**src/rtl/off_chip_link_rx.sv**
```systemverilog
// Off-chip nibble link receiver: buffers 4-bit link words, pairs them
// back into bytes on a valid/ready output and returns credits upstream.
module off_chip_link_rx #(
    parameter int DEPTH       = 8,
    parameter int CREDIT_GRAN = 4
) (
    input  logic                     clk,
    input  logic                     rst,
    input  logic [3:0]               link_data,
    input  logic                     link_valid,
    output logic                     credit_return,
    output logic [7:0]               data_out,
    output logic                     valid_out,
    input  logic                     ready,
    output logic [$clog2(DEPTH):0]   occupancy,
    output logic                     overflow
);

    localparam int AW = $clog2(DEPTH);
    localparam int CW = $clog2(CREDIT_GRAN);

    localparam logic [AW:0]   OCC_FULL = (AW+1)'(DEPTH);
    localparam logic [AW:0]   OCC_TWO  = (AW+1)'(2);
    localparam logic [AW:0]   OCC_ZERO = '0;
    localparam logic [AW-1:0] PTR_ONE  = AW'(1);
    localparam logic [AW-1:0] PTR_TWO  = AW'(2);
    localparam logic [CW-1:0] FREE_TWO = CW'(2);

    logic [3:0]    mem_q [DEPTH];
    logic [AW-1:0] wptr_q, wptr_d;
    logic [AW-1:0] rptr_q, rptr_d;
    logic [AW:0]   occ_q, occ_d;
    logic [CW-1:0] freed_q, freed_d;
    logic          credit_q, credit_d;
    logic [7:0]    dout_q, dout_d;
    logic          vld_q, vld_d;
    logic          ovf_q, ovf_d;

    logic          full;
    logic          wr_en;
    logic          pop;
    logic [3:0]    w0;
    logic [3:0]    w1;

    assign full  = (occ_q == OCC_FULL);
    assign wr_en = link_valid && !full;
    assign pop   = (occ_q >= OCC_TWO) && (!vld_q || ready);

    // rptr is always even, so the partner word sits at rptr|1 without wrapping
    assign w0 = mem_q[rptr_q];
    assign w1 = mem_q[rptr_q | PTR_ONE];

    // Next-state logic for pointers, occupancy, credits and output register
    always_comb begin
        wptr_d   = wptr_q;
        rptr_d   = rptr_q;
        occ_d    = occ_q;
        freed_d  = freed_q;
        credit_d = 1'b0;
        dout_d   = dout_q;
        vld_d    = vld_q;
        ovf_d    = ovf_q;

        if (wr_en) begin
            wptr_d = wptr_q + PTR_ONE;
        end
        if (link_valid && full) begin
            ovf_d = 1'b1;
        end

        occ_d = occ_q + (wr_en ? (AW+1)'(1) : OCC_ZERO)
                      - (pop ? OCC_TWO : OCC_ZERO);

        if (pop) begin
            rptr_d   = rptr_q + PTR_TWO;
            freed_d  = freed_q + FREE_TWO;
            credit_d = (freed_d == '0);
            dout_d   = {w1[3:2], w0[3:2], w1[1:0], w0[1:0]};
            vld_d    = 1'b1;
        end else if (vld_q && ready) begin
            vld_d = 1'b0;
        end
    end

    // Link word storage; contents need no reset
    always_ff @(posedge clk) begin
        if (wr_en) begin
            mem_q[wptr_q] <= link_data;
        end
    end

    // Control and output state, cleared asynchronously (drops any half byte)
    always_ff @(posedge clk or posedge rst) begin
        if (rst) begin
            wptr_q   <= '0;
            rptr_q   <= '0;
            occ_q    <= '0;
            freed_q  <= '0;
            credit_q <= 1'b0;
            dout_q   <= '0;
            vld_q    <= 1'b0;
            ovf_q    <= 1'b0;
        end else begin
            wptr_q   <= wptr_d;
            rptr_q   <= rptr_d;
            occ_q    <= occ_d;
            freed_q  <= freed_d;
            credit_q <= credit_d;
            dout_q   <= dout_d;
            vld_q    <= vld_d;
            ovf_q    <= ovf_d;
        end
    end

    assign credit_return = credit_q;
    assign data_out      = dout_q;
    assign valid_out     = vld_q;
    assign occupancy     = occ_q;
    assign overflow      = ovf_q;

endmodule
```
**config.mk**
```make
export PLATFORM = asap7
export DESIGN_NAME = off_chip_link_rx
export DESIGN_NICKNAME = d
export VERILOG_FILES = /design/src/rtl/off_chip_link_rx.sv
export SDC_FILE = /design/constraint.sdc
export NUM_CORES = 1
export LEC_CHECK = 0
export BUFFER_PORTS_ARGS = -buffer_cell BUFx4_ASAP7_75t_R
export CORE_UTILIZATION = 60
export CORNER = BC
export DETAILED_ROUTE_END_ITERATION = 10
export PLACE_DENSITY = 0.89
export SLEW_MARGIN = 20
export SYNTH_ARGS = -nofsm -noshare
export SYNTH_HDL_FRONTEND = slang
export SYNTH_SLANG_ARGS = --single-unit
```
**constraint.sdc**
```tcl
# times in ps, capacitances in fF
create_clock -name clk -period 440 [get_ports clk]
set_clock_uncertainty 10 [all_clocks]
set_input_delay 44 -clock clk [delete_from_list [all_inputs] [get_ports clk]]
set_output_delay 44 -clock clk [all_outputs]
set_load 10 [all_outputs]
```
**asap7_excerpts/config.mk**
```make
# Some lines of asap7/config.mk
# A value set with ?= is a default, which the design's own settings replace.
export DONT_USE_CELLS          = *x1p*_ASAP7* *xp*_ASAP7*
export DONT_USE_CELLS          += SDF* ICG*
export MIN_ROUTING_LAYER       ?= M2
export MIN_CLK_ROUTING_LAYER   ?= M4
export MAX_ROUTING_LAYER       ?= M7
```
**asap7_excerpts/tech.lef**
```lef
# Some lines of asap7/lef/asap7_tech_1x_201209.lef
LAYER M1
  TYPE ROUTING ;
  DIRECTION VERTICAL ;
  PITCH 0.036 ;
  WIDTH 0.018 ;
END M1
LAYER M2
  TYPE ROUTING ;
  DIRECTION HORIZONTAL ;
  WIDTH 0.018 ;
  PITCH 0.045 0.036 ;
END M2
LAYER M3
  TYPE ROUTING ;
  DIRECTION VERTICAL ;
  PITCH 0.036 ;
  WIDTH 0.018 ;
END M3
LAYER M4
  TYPE ROUTING ;
  DIRECTION HORIZONTAL ;
  PITCH 0.048 ;
  WIDTH 0.024 ;
END M4
LAYER M5
  TYPE ROUTING ;
  DIRECTION VERTICAL ;
  PITCH 0.048 ;
  WIDTH 0.024 ;
END M5
LAYER M6
  TYPE ROUTING ;
  DIRECTION HORIZONTAL ;
  PITCH 0.064 ;
  WIDTH 0.032 ;
END M6
LAYER M7
  TYPE ROUTING ;
  DIRECTION VERTICAL ;
  PITCH 0.064 ;
  WIDTH 0.032 ;
  TYPE ROUTING ;
  DIRECTION VERTICAL ;
END M7
# Some lines of asap7/lef/asap7sc7p5t_28_R_1x_220121a.lef
SITE asap7sc7p5t
  CLASS CORE ;
  SIZE 0.054 BY 0.270 ;
END asap7sc7p5t
```
**asap7_excerpts/setRC.tcl**
```tcl
# Some lines of asap7/setRC.tcl
# kohm/um and fF/um, for estimates until the routed wires are extracted.
set_layer_rc -layer M2 -resistance 4.62311E-02 -capacitance 1.84542E-01
set_layer_rc -layer M3 -resistance 3.63251E-02 -capacitance 1.53955E-01
set_layer_rc -layer M4 -resistance 2.03083E-02 -capacitance 1.89434E-01
set_layer_rc -layer M5 -resistance 1.93005E-02 -capacitance 1.71593E-01
set_layer_rc -layer M6 -resistance 1.18619E-02 -capacitance 1.76146E-01
set_layer_rc -layer M7 -resistance 1.25311E-02 -capacitance 1.47030E-01
set_wire_rc -signal -resistance 3.23151E-02 -capacitance 1.73323E-01
set_wire_rc -clock -resistance 5.13971E-02 -capacitance 1.44549E-01
```
**asap7_excerpts/cells.lib**
```liberty
/* An excerpt, not the whole library; the values are those that the flow read. Cells: for some kinds
   of gate, the type with the most instances after synthesis. Some cells of the worst setup path
   after synthesis are included. Some of that path's arcs have their delay table, with only the
   index points near the path's slews and loads. Of an arc's conditions, only those that set its
   delay on the path are kept. All files have the units and conditions of the first. Everything else
   is left out. */
/* asap7/lib/NLDM/asap7sc7p5t_AO_RVT_FF_nldm_211120.lib.gz */
library (asap7sc7p5t_AO_RVT_FF_nldm_211120) {
  delay_model : table_lookup;
  capacitive_load_unit (1,ff);
  leakage_power_unit : "1pW";
  time_unit : "1ps";
  voltage_unit : "1V";
  nom_temperature : 0;
  nom_voltage : 0.77;
  operating_conditions (PVT_0P77V_0C) {
    process : 1;
    temperature : 0;
    voltage : 0.77;
  }
  lu_table_template (delay_template_7x7_x1) {
    variable_1 : input_net_transition;
    variable_2 : total_output_net_capacitance;
  }
  cell (AO21x1_ASAP7_75t_R) {
    area : 0.08748;
    leakage_power () {
      value : 82.0151;
    }
    pin (Y) {
      direction : output;
      function : "(A1 * A2) + (B)";
      timing () {
        related_pin : "B";
        timing_sense : positive_unate;
        timing_type : combinational;
        when : "(!A1 * A2)";
        cell_fall (delay_template_7x7_x1) {
          index_1 ("20, 40, 80, 160");
          index_2 ("0.72, 1.44");
          values ( \
            "18.1893, 20.3957", \
            "21.4145, 23.7052", \
            "26.231, 28.6314", \
            "33.7709, 36.3984" \
          );
        }
      }
    }
    pin (A1) {
      direction : input;
      capacitance : 0.620008;
    }
    pin (A2) {
      direction : input;
      capacitance : 0.634173;
    }
    pin (B) {
      direction : input;
      capacitance : 0.634463;
    }
  }
}
/* asap7/lib/NLDM/asap7sc7p5t_INVBUF_RVT_FF_nldm_220122.lib.gz */
library (asap7sc7p5t_INVBUF_RVT_FF_nldm_211120) {
  lu_table_template (delay_template_7x7_x1) {
    variable_1 : input_net_transition;
    variable_2 : total_output_net_capacitance;
  }
  cell (INVx1_ASAP7_75t_R) {
    area : 0.04374;
    leakage_power () {
      value : 32.6162;
    }
    pin (Y) {
      direction : output;
      function : "!A";
      timing () {
        related_pin : "A";
        timing_sense : negative_unate;
        timing_type : combinational;
        cell_fall (delay_template_7x7_x1) {
          index_1 ("20, 40, 80, 160");
          index_2 ("5.76, 11.52, 23.04, 46.08");
          values ( \
            "21.2492, 34.4354, 61.0358, 114.182", \
            "27.2499, 40.9069, 67.4718, 120.526", \
            "35.6269, 53.035, 80.1167, 133.667", \
            "45.8437, 69.4384, 104.651, 159.314" \
          );
        }
      }
    }
    pin (A) {
      direction : input;
      capacitance : 0.683716;
    }
  }
}
/* asap7/lib/NLDM/asap7sc7p5t_OA_RVT_FF_nldm_211120.lib.gz */
library (asap7sc7p5t_OA_RVT_FF_nldm_211120) {
  lu_table_template (delay_template_7x7_x1) {
    variable_1 : input_net_transition;
    variable_2 : total_output_net_capacitance;
  }
  cell (OA22x2_ASAP7_75t_R) {
    area : 0.1458;
    pin (Y) {
      direction : output;
      function : "(A1 * B1) + (A1 * B2) + (A2 * B1) + (A2 * B2)";
      timing () {
        related_pin : "B2";
        timing_sense : positive_unate;
        timing_type : combinational;
        when : "(A1 * A2 * !B1)";
        cell_fall (delay_template_7x7_x1) {
          index_1 ("5, 10");
          index_2 ("1.44, 2.88, 5.76");
          values ( \
            "18.8351, 21.3422, 25.4954", \
            "20.2294, 22.743, 26.9007" \
          );
        }
      }
    }
    pin (A1) {
      direction : input;
      capacitance : 0.610814;
    }
    pin (A2) {
      direction : input;
      capacitance : 0.649591;
    }
    pin (B1) {
      direction : input;
      capacitance : 0.563203;
    }
    pin (B2) {
      direction : input;
      capacitance : 0.618206;
    }
  }
}
/* asap7/lib/NLDM/asap7sc7p5t_SIMPLE_RVT_FF_nldm_211120.lib.gz */
library (asap7sc7p5t_SIMPLE_RVT_FF_nldm_250407) {
  lu_table_template (delay_template_7x7) {
    variable_1 : input_net_transition;
    variable_2 : total_output_net_capacitance;
  }
  cell (XNOR2x2_ASAP7_75t_R) {
    area : 0.16038;
    pin (Y) {
      direction : output;
      function : "(A * B) + (!A * !B)";
      timing () {
        related_pin : "B";
        timing_sense : non_unate;
        timing_type : combinational;
        cell_rise (delay_template_7x7) {
          index_1 ("5, 10, 20");
          index_2 ("1.44, 2.88");
          values ( \
            "20.2804, 22.5535", \
            "21.748, 24.0141", \
            "24.3823, 26.647" \
          );
        }
      }
    }
    pin (A) {
      direction : input;
      capacitance : 1.08224;
    }
    pin (B) {
      direction : input;
      capacitance : 1.01434;
    }
  }
}
/* asap7/lib/NLDM/asap7sc7p5t_SEQ_RVT_FF_nldm_220123.lib */
library (asap7sc7p5t_SEQ_RVT_FF_nldm_220123) {
  lu_table_template (delay_template_7x7) {
    variable_1 : input_net_transition;
    variable_2 : total_output_net_capacitance;
  }
  cell (DFFASRHQNx1_ASAP7_75t_R) {
    area : 0.37908;
    pin (QN) {
      direction : output;
      function : "IQN";
      timing () {
        related_pin : "CLK";
        timing_sense : non_unate;
        timing_type : rising_edge;
        cell_rise (delay_template_7x7) {
          index_1 ("5, 10");
          index_2 ("2.88, 5.76");
          values ( \
            "46.3054, 55.9834", \
            "47.8334, 57.5094" \
          );
        }
      }
    }
    pin (CLK) {
      direction : input;
      capacitance : 0.503152;
    }
    pin (D) {
      direction : input;
      capacitance : 0.623429;
    }
    pin (RESETN) {
      direction : input;
      capacitance : 0.802909;
    }
    pin (SETN) {
      direction : input;
      capacitance : 1.16446;
    }
    ff (IQN,IQNN) {
      clear : "!SETN";
      clocked_on : "CLK";
      next_state : "!D";
      preset : "!RESETN";
    }
  }
  cell (DFFHQNx1_ASAP7_75t_R) {
    area : 0.2916;
    leakage_power () {
      value : 150.698;
    }
    pin (QN) {
      direction : output;
      function : "IQN";
    }
    pin (CLK) {
      direction : input;
      capacitance : 0.52201;
    }
    pin (D) {
      direction : input;
      capacitance : 0.62135;
    }
    ff (IQN,IQNN) {
      clocked_on : "CLK";
      next_state : "!D";
    }
  }
}
```
# Use of the excerpt's cells after synthesis
# synth_cell_usage
lib_cell	count	area_um2
INVx1	47	2.056
AO21x1	33	2.887
DFFHQNx1	32	9.331
DFFASRHQNx1	21	7.961
XNOR2x2	4	0.642
OA22x2	1	0.146
types not in the excerpt (25)	142	14.288
total	280	37.310

# Worst setup path after synthesis, arc by arc
# Ideal clock, no wire load.
# synth_path_start
kind	reg-to-reg
launch_clock_arrival_ps	0.0
# synth_arcs
lib_cell	pins	edges	input_slew_ps	output_load_fF	cell_delay_ps
DFFASRHQNx1	CLK -> QN	rise -> rise	0.0	5.13	52.3
INVx1	A -> Y	rise -> fall	40.2	11.86	41.8
AO21x1	B -> Y	fall -> fall	62.5	0.61	23.8
OA22x2	B2 -> Y	fall -> fall	7.9	0.92	18.7
XNOR2x2	B -> Y	fall -> rise	7.4	0.62	19.7
# synth_capture
arrival_time_ps	156.3
t_required_ps	415.2
slack_ps	259.0

==> metrics.txt <==
outcome finished clean; total power 1.01 mW; post-CTS setup buffers 0; total CTS buffers 5; Num Clock Sinks 53; DIE WIDTH slightly below 10 um; drt drc 0; CTS resizes 0; RR Startpoint rptr_q[2]$_DFFE_PP0P_; vias in the first global route about 2300; Max Slew Vio Count 0; Root Driver BUFx2; DRT Pass-1 Iters 4; final setup vio count 0; Clk pin slew, worst setup/hold paths around 36 ps; CTS tree built; post-synthesis sequential area ratio a little under half; Cells after Synth 280; crit path max fanout 33; die area 97.7 um2; H-tree level count 2; Initial Utilization ~63%; Yosys top cell area share between 20% and 30%; gpl congestion about 0.52; Setup TNS 0 ps; mapped cell area 37.3 um2; Yosys cell types 31; Synth Register Bits 53; via/cell ratio about 6.6; Syn. warnings 1; Critical Path Start rptr_q[2]$_DFFE_PP0P_; post-synthesis async set-or-reset flop share about 40%; Crit path buffers/inverters 0; Hold Crit Class in -> reg; top-count cell post-synth INVx1; antenna-violating nets left 0; list of most frequent post-synthesis cells 47 x INVx1, 33 x AO21x1, 32 x DFFHQNx1; largest net degree at the start of global routing 34; RR Endpoint data_out[7]$_DFFE_PP0P_; crit start category flop; RSZ-0062 raised after global routing false; smallest hold slack roughly 14 ps; P&R area growth vs syn 12.0%; Worst Max-Slew Pin Slew roughly 200 ps; hold path start link_data[0]; height of the die 9.89 um; Fmax about 4300 MHz; WP depth 4; total wire length roughly 650 um; post-DP HPWL 473 um; core region area ~59 um2; hold_buf cts 0; Peak VDD IR ~4.5 mV; ys flop type DFFHQNx1; Final Hold Violating Endpoints 0; M2 Routed Length ~230 um; pwr dens 24300 mW/mm2; CP top delay family flip-flops; Slew headroom a little under two fifths; CP Class reg -> reg; GRT Overall Usage roughly 8.3%; Core Util, Final a little over two thirds; worst-path cell chain NAND2x1 -> OA211x2 -> OR3x1 -> OA21x2; # diodes 0; Slowest Stage Delay on Critical Path 120 ps; first-pass GRT wire length approximately 1100 um; Period minus WS final between 200 and 250 ps; Reg2Reg Depth 4; CP Capture Type flop; Tcrit/Tclk final 53.1%; final net count 325; Lkg Pwr 22.9 nW; worst reg2reg setup slack between 200 and 250 ps; CTS max path bufs 2; Worst Path Arrival between 200 and 300 ps; Via Count approximately 2500; grt ovf 0; DRT iter0 DRCs 85; Worst EP required between 400 and 500 ps; M4 wire len about 71 um; worst hold path depth 2; Synth area leaders DFFHQNx1 25%, DFFASRHQNx1 21%, AO21x1 7.7%; syn avg cell area between 0.1 and 0.15 um2; IO Port Bufs 22; # IOs 23; worst skew pair latency around 42 ps; Synth area leader DFFHQNx1; Hold Path Sink mem_q[0][0]$_DFFE_PP_; drt wl/cell ~1.7 um; share of cells above drive strength 1 roughly a quarter; Worst path slowest cell DFFASRHQNx1; Max Cap Viol 0; Site Rows 28; Routed M3 length about 320 um
[report_power, final]
group	total [mW]	leakage (nW)	switching, mW	internal, mW
Clock	0.111	0.805	0.0569	0.0542
Combinational	0.482	14.6	0.239	0.243
Sequential	0.422	7.44	0.0897	0.332
Total	1.01	22.9	0.386	0.629
[placed cells by master, fill, tap and decap left out, types with 5 or more instances in the layout]
cell type    count
AND4x1          12
AND3x1          19
OR4x1            5
NAND2x1         17
OA211x2         17
INVx1           47
BUFx2            6
OA21x2          16
OR3x1           12
DFFASRHQNx1     21
DFFHQNx1        32
NAND2x2          5
BUFx4           22
AO21x1          33
TIEHIx1         21
NOR2x1           9
[layout make-up]
cell class | count | area, um2
Clock buffer | 8 | 0.991
Fill cell | 285 | 17.4
Multi-Input combinational cell | 165 | 16.5
Tie cell | 21 | 0.919
Timing Repair Buffer | 22 | 2.25
Inverter | 49 | 2.19
Tap cell | 56 | 1.63
Sequential cell | 53 | 17.3
[worst max path at each step]
stage	slack, ps	endpoint
floorplan	259	occupancy[2]$_DFF_PP0_
global route	202	data_out[7]$_DFFE_PP0P_
finish	206	data_out[7]$_DFFE_PP0P_
detailed placement	217	data_out[3]$_DFFE_PP0P_
global placement	220	data_out[6]$_DFFE_PP0P_
CTS	211	data_out[7]$_DFFE_PP0P_
[cell families after synthesis]
group	count (synthesis)	share of synthesized area, %
xor+xnor	6	2.62
buf+inv	61	9.22
compound gates	72	19.7
other cells	1	0.117
simple gates	87	22.0
flops	53	46.3
[layer usage]
| layer | track usage (%) | vias to the layer above | part of all wire [%] |
|---|---|---|---|
| M1 | - | 991 | - |
| M2 | 18.9 | 1303 | 35 |
| M3 | 17.0 | 167 | 50 |
| M4 | 2.03 | 26 | 11 |
| M5 | 2.54 | 0 | 3.7 |
| M6 | 0 | 0 | 0 |
| M7 | 0 | - | 0 |
[registers in the layout, summed over array words and instances, names as in the netlist]
| signal | flops |
|---|---|
| credit_return | 1 |
| data_out | 8 |
| freed_q | 1 |
| mem_q | 32 |
| occupancy | 4 |
| overflow | 1 |
| rptr_q | 2 |
| valid_out | 1 |
| wptr_q | 3 |
[worst reg2reg max path, delay by kind of cell (launching register included)]
family | cells | stage delay (ps)
simple gates | 2 | 52
flops | 1 | 120
compound gates | 2 | 39
[per-stage QoR]
step	area, um2	cells	worst slack [ps]
floorplan	38.2	300	259
global placement	40.8	366	220
detailed placement	40.8	366	217
CTS	41.8	374	211
global route	41.8	374	202
finish	41.8	374	206
(Power assumes the default switching activity.)
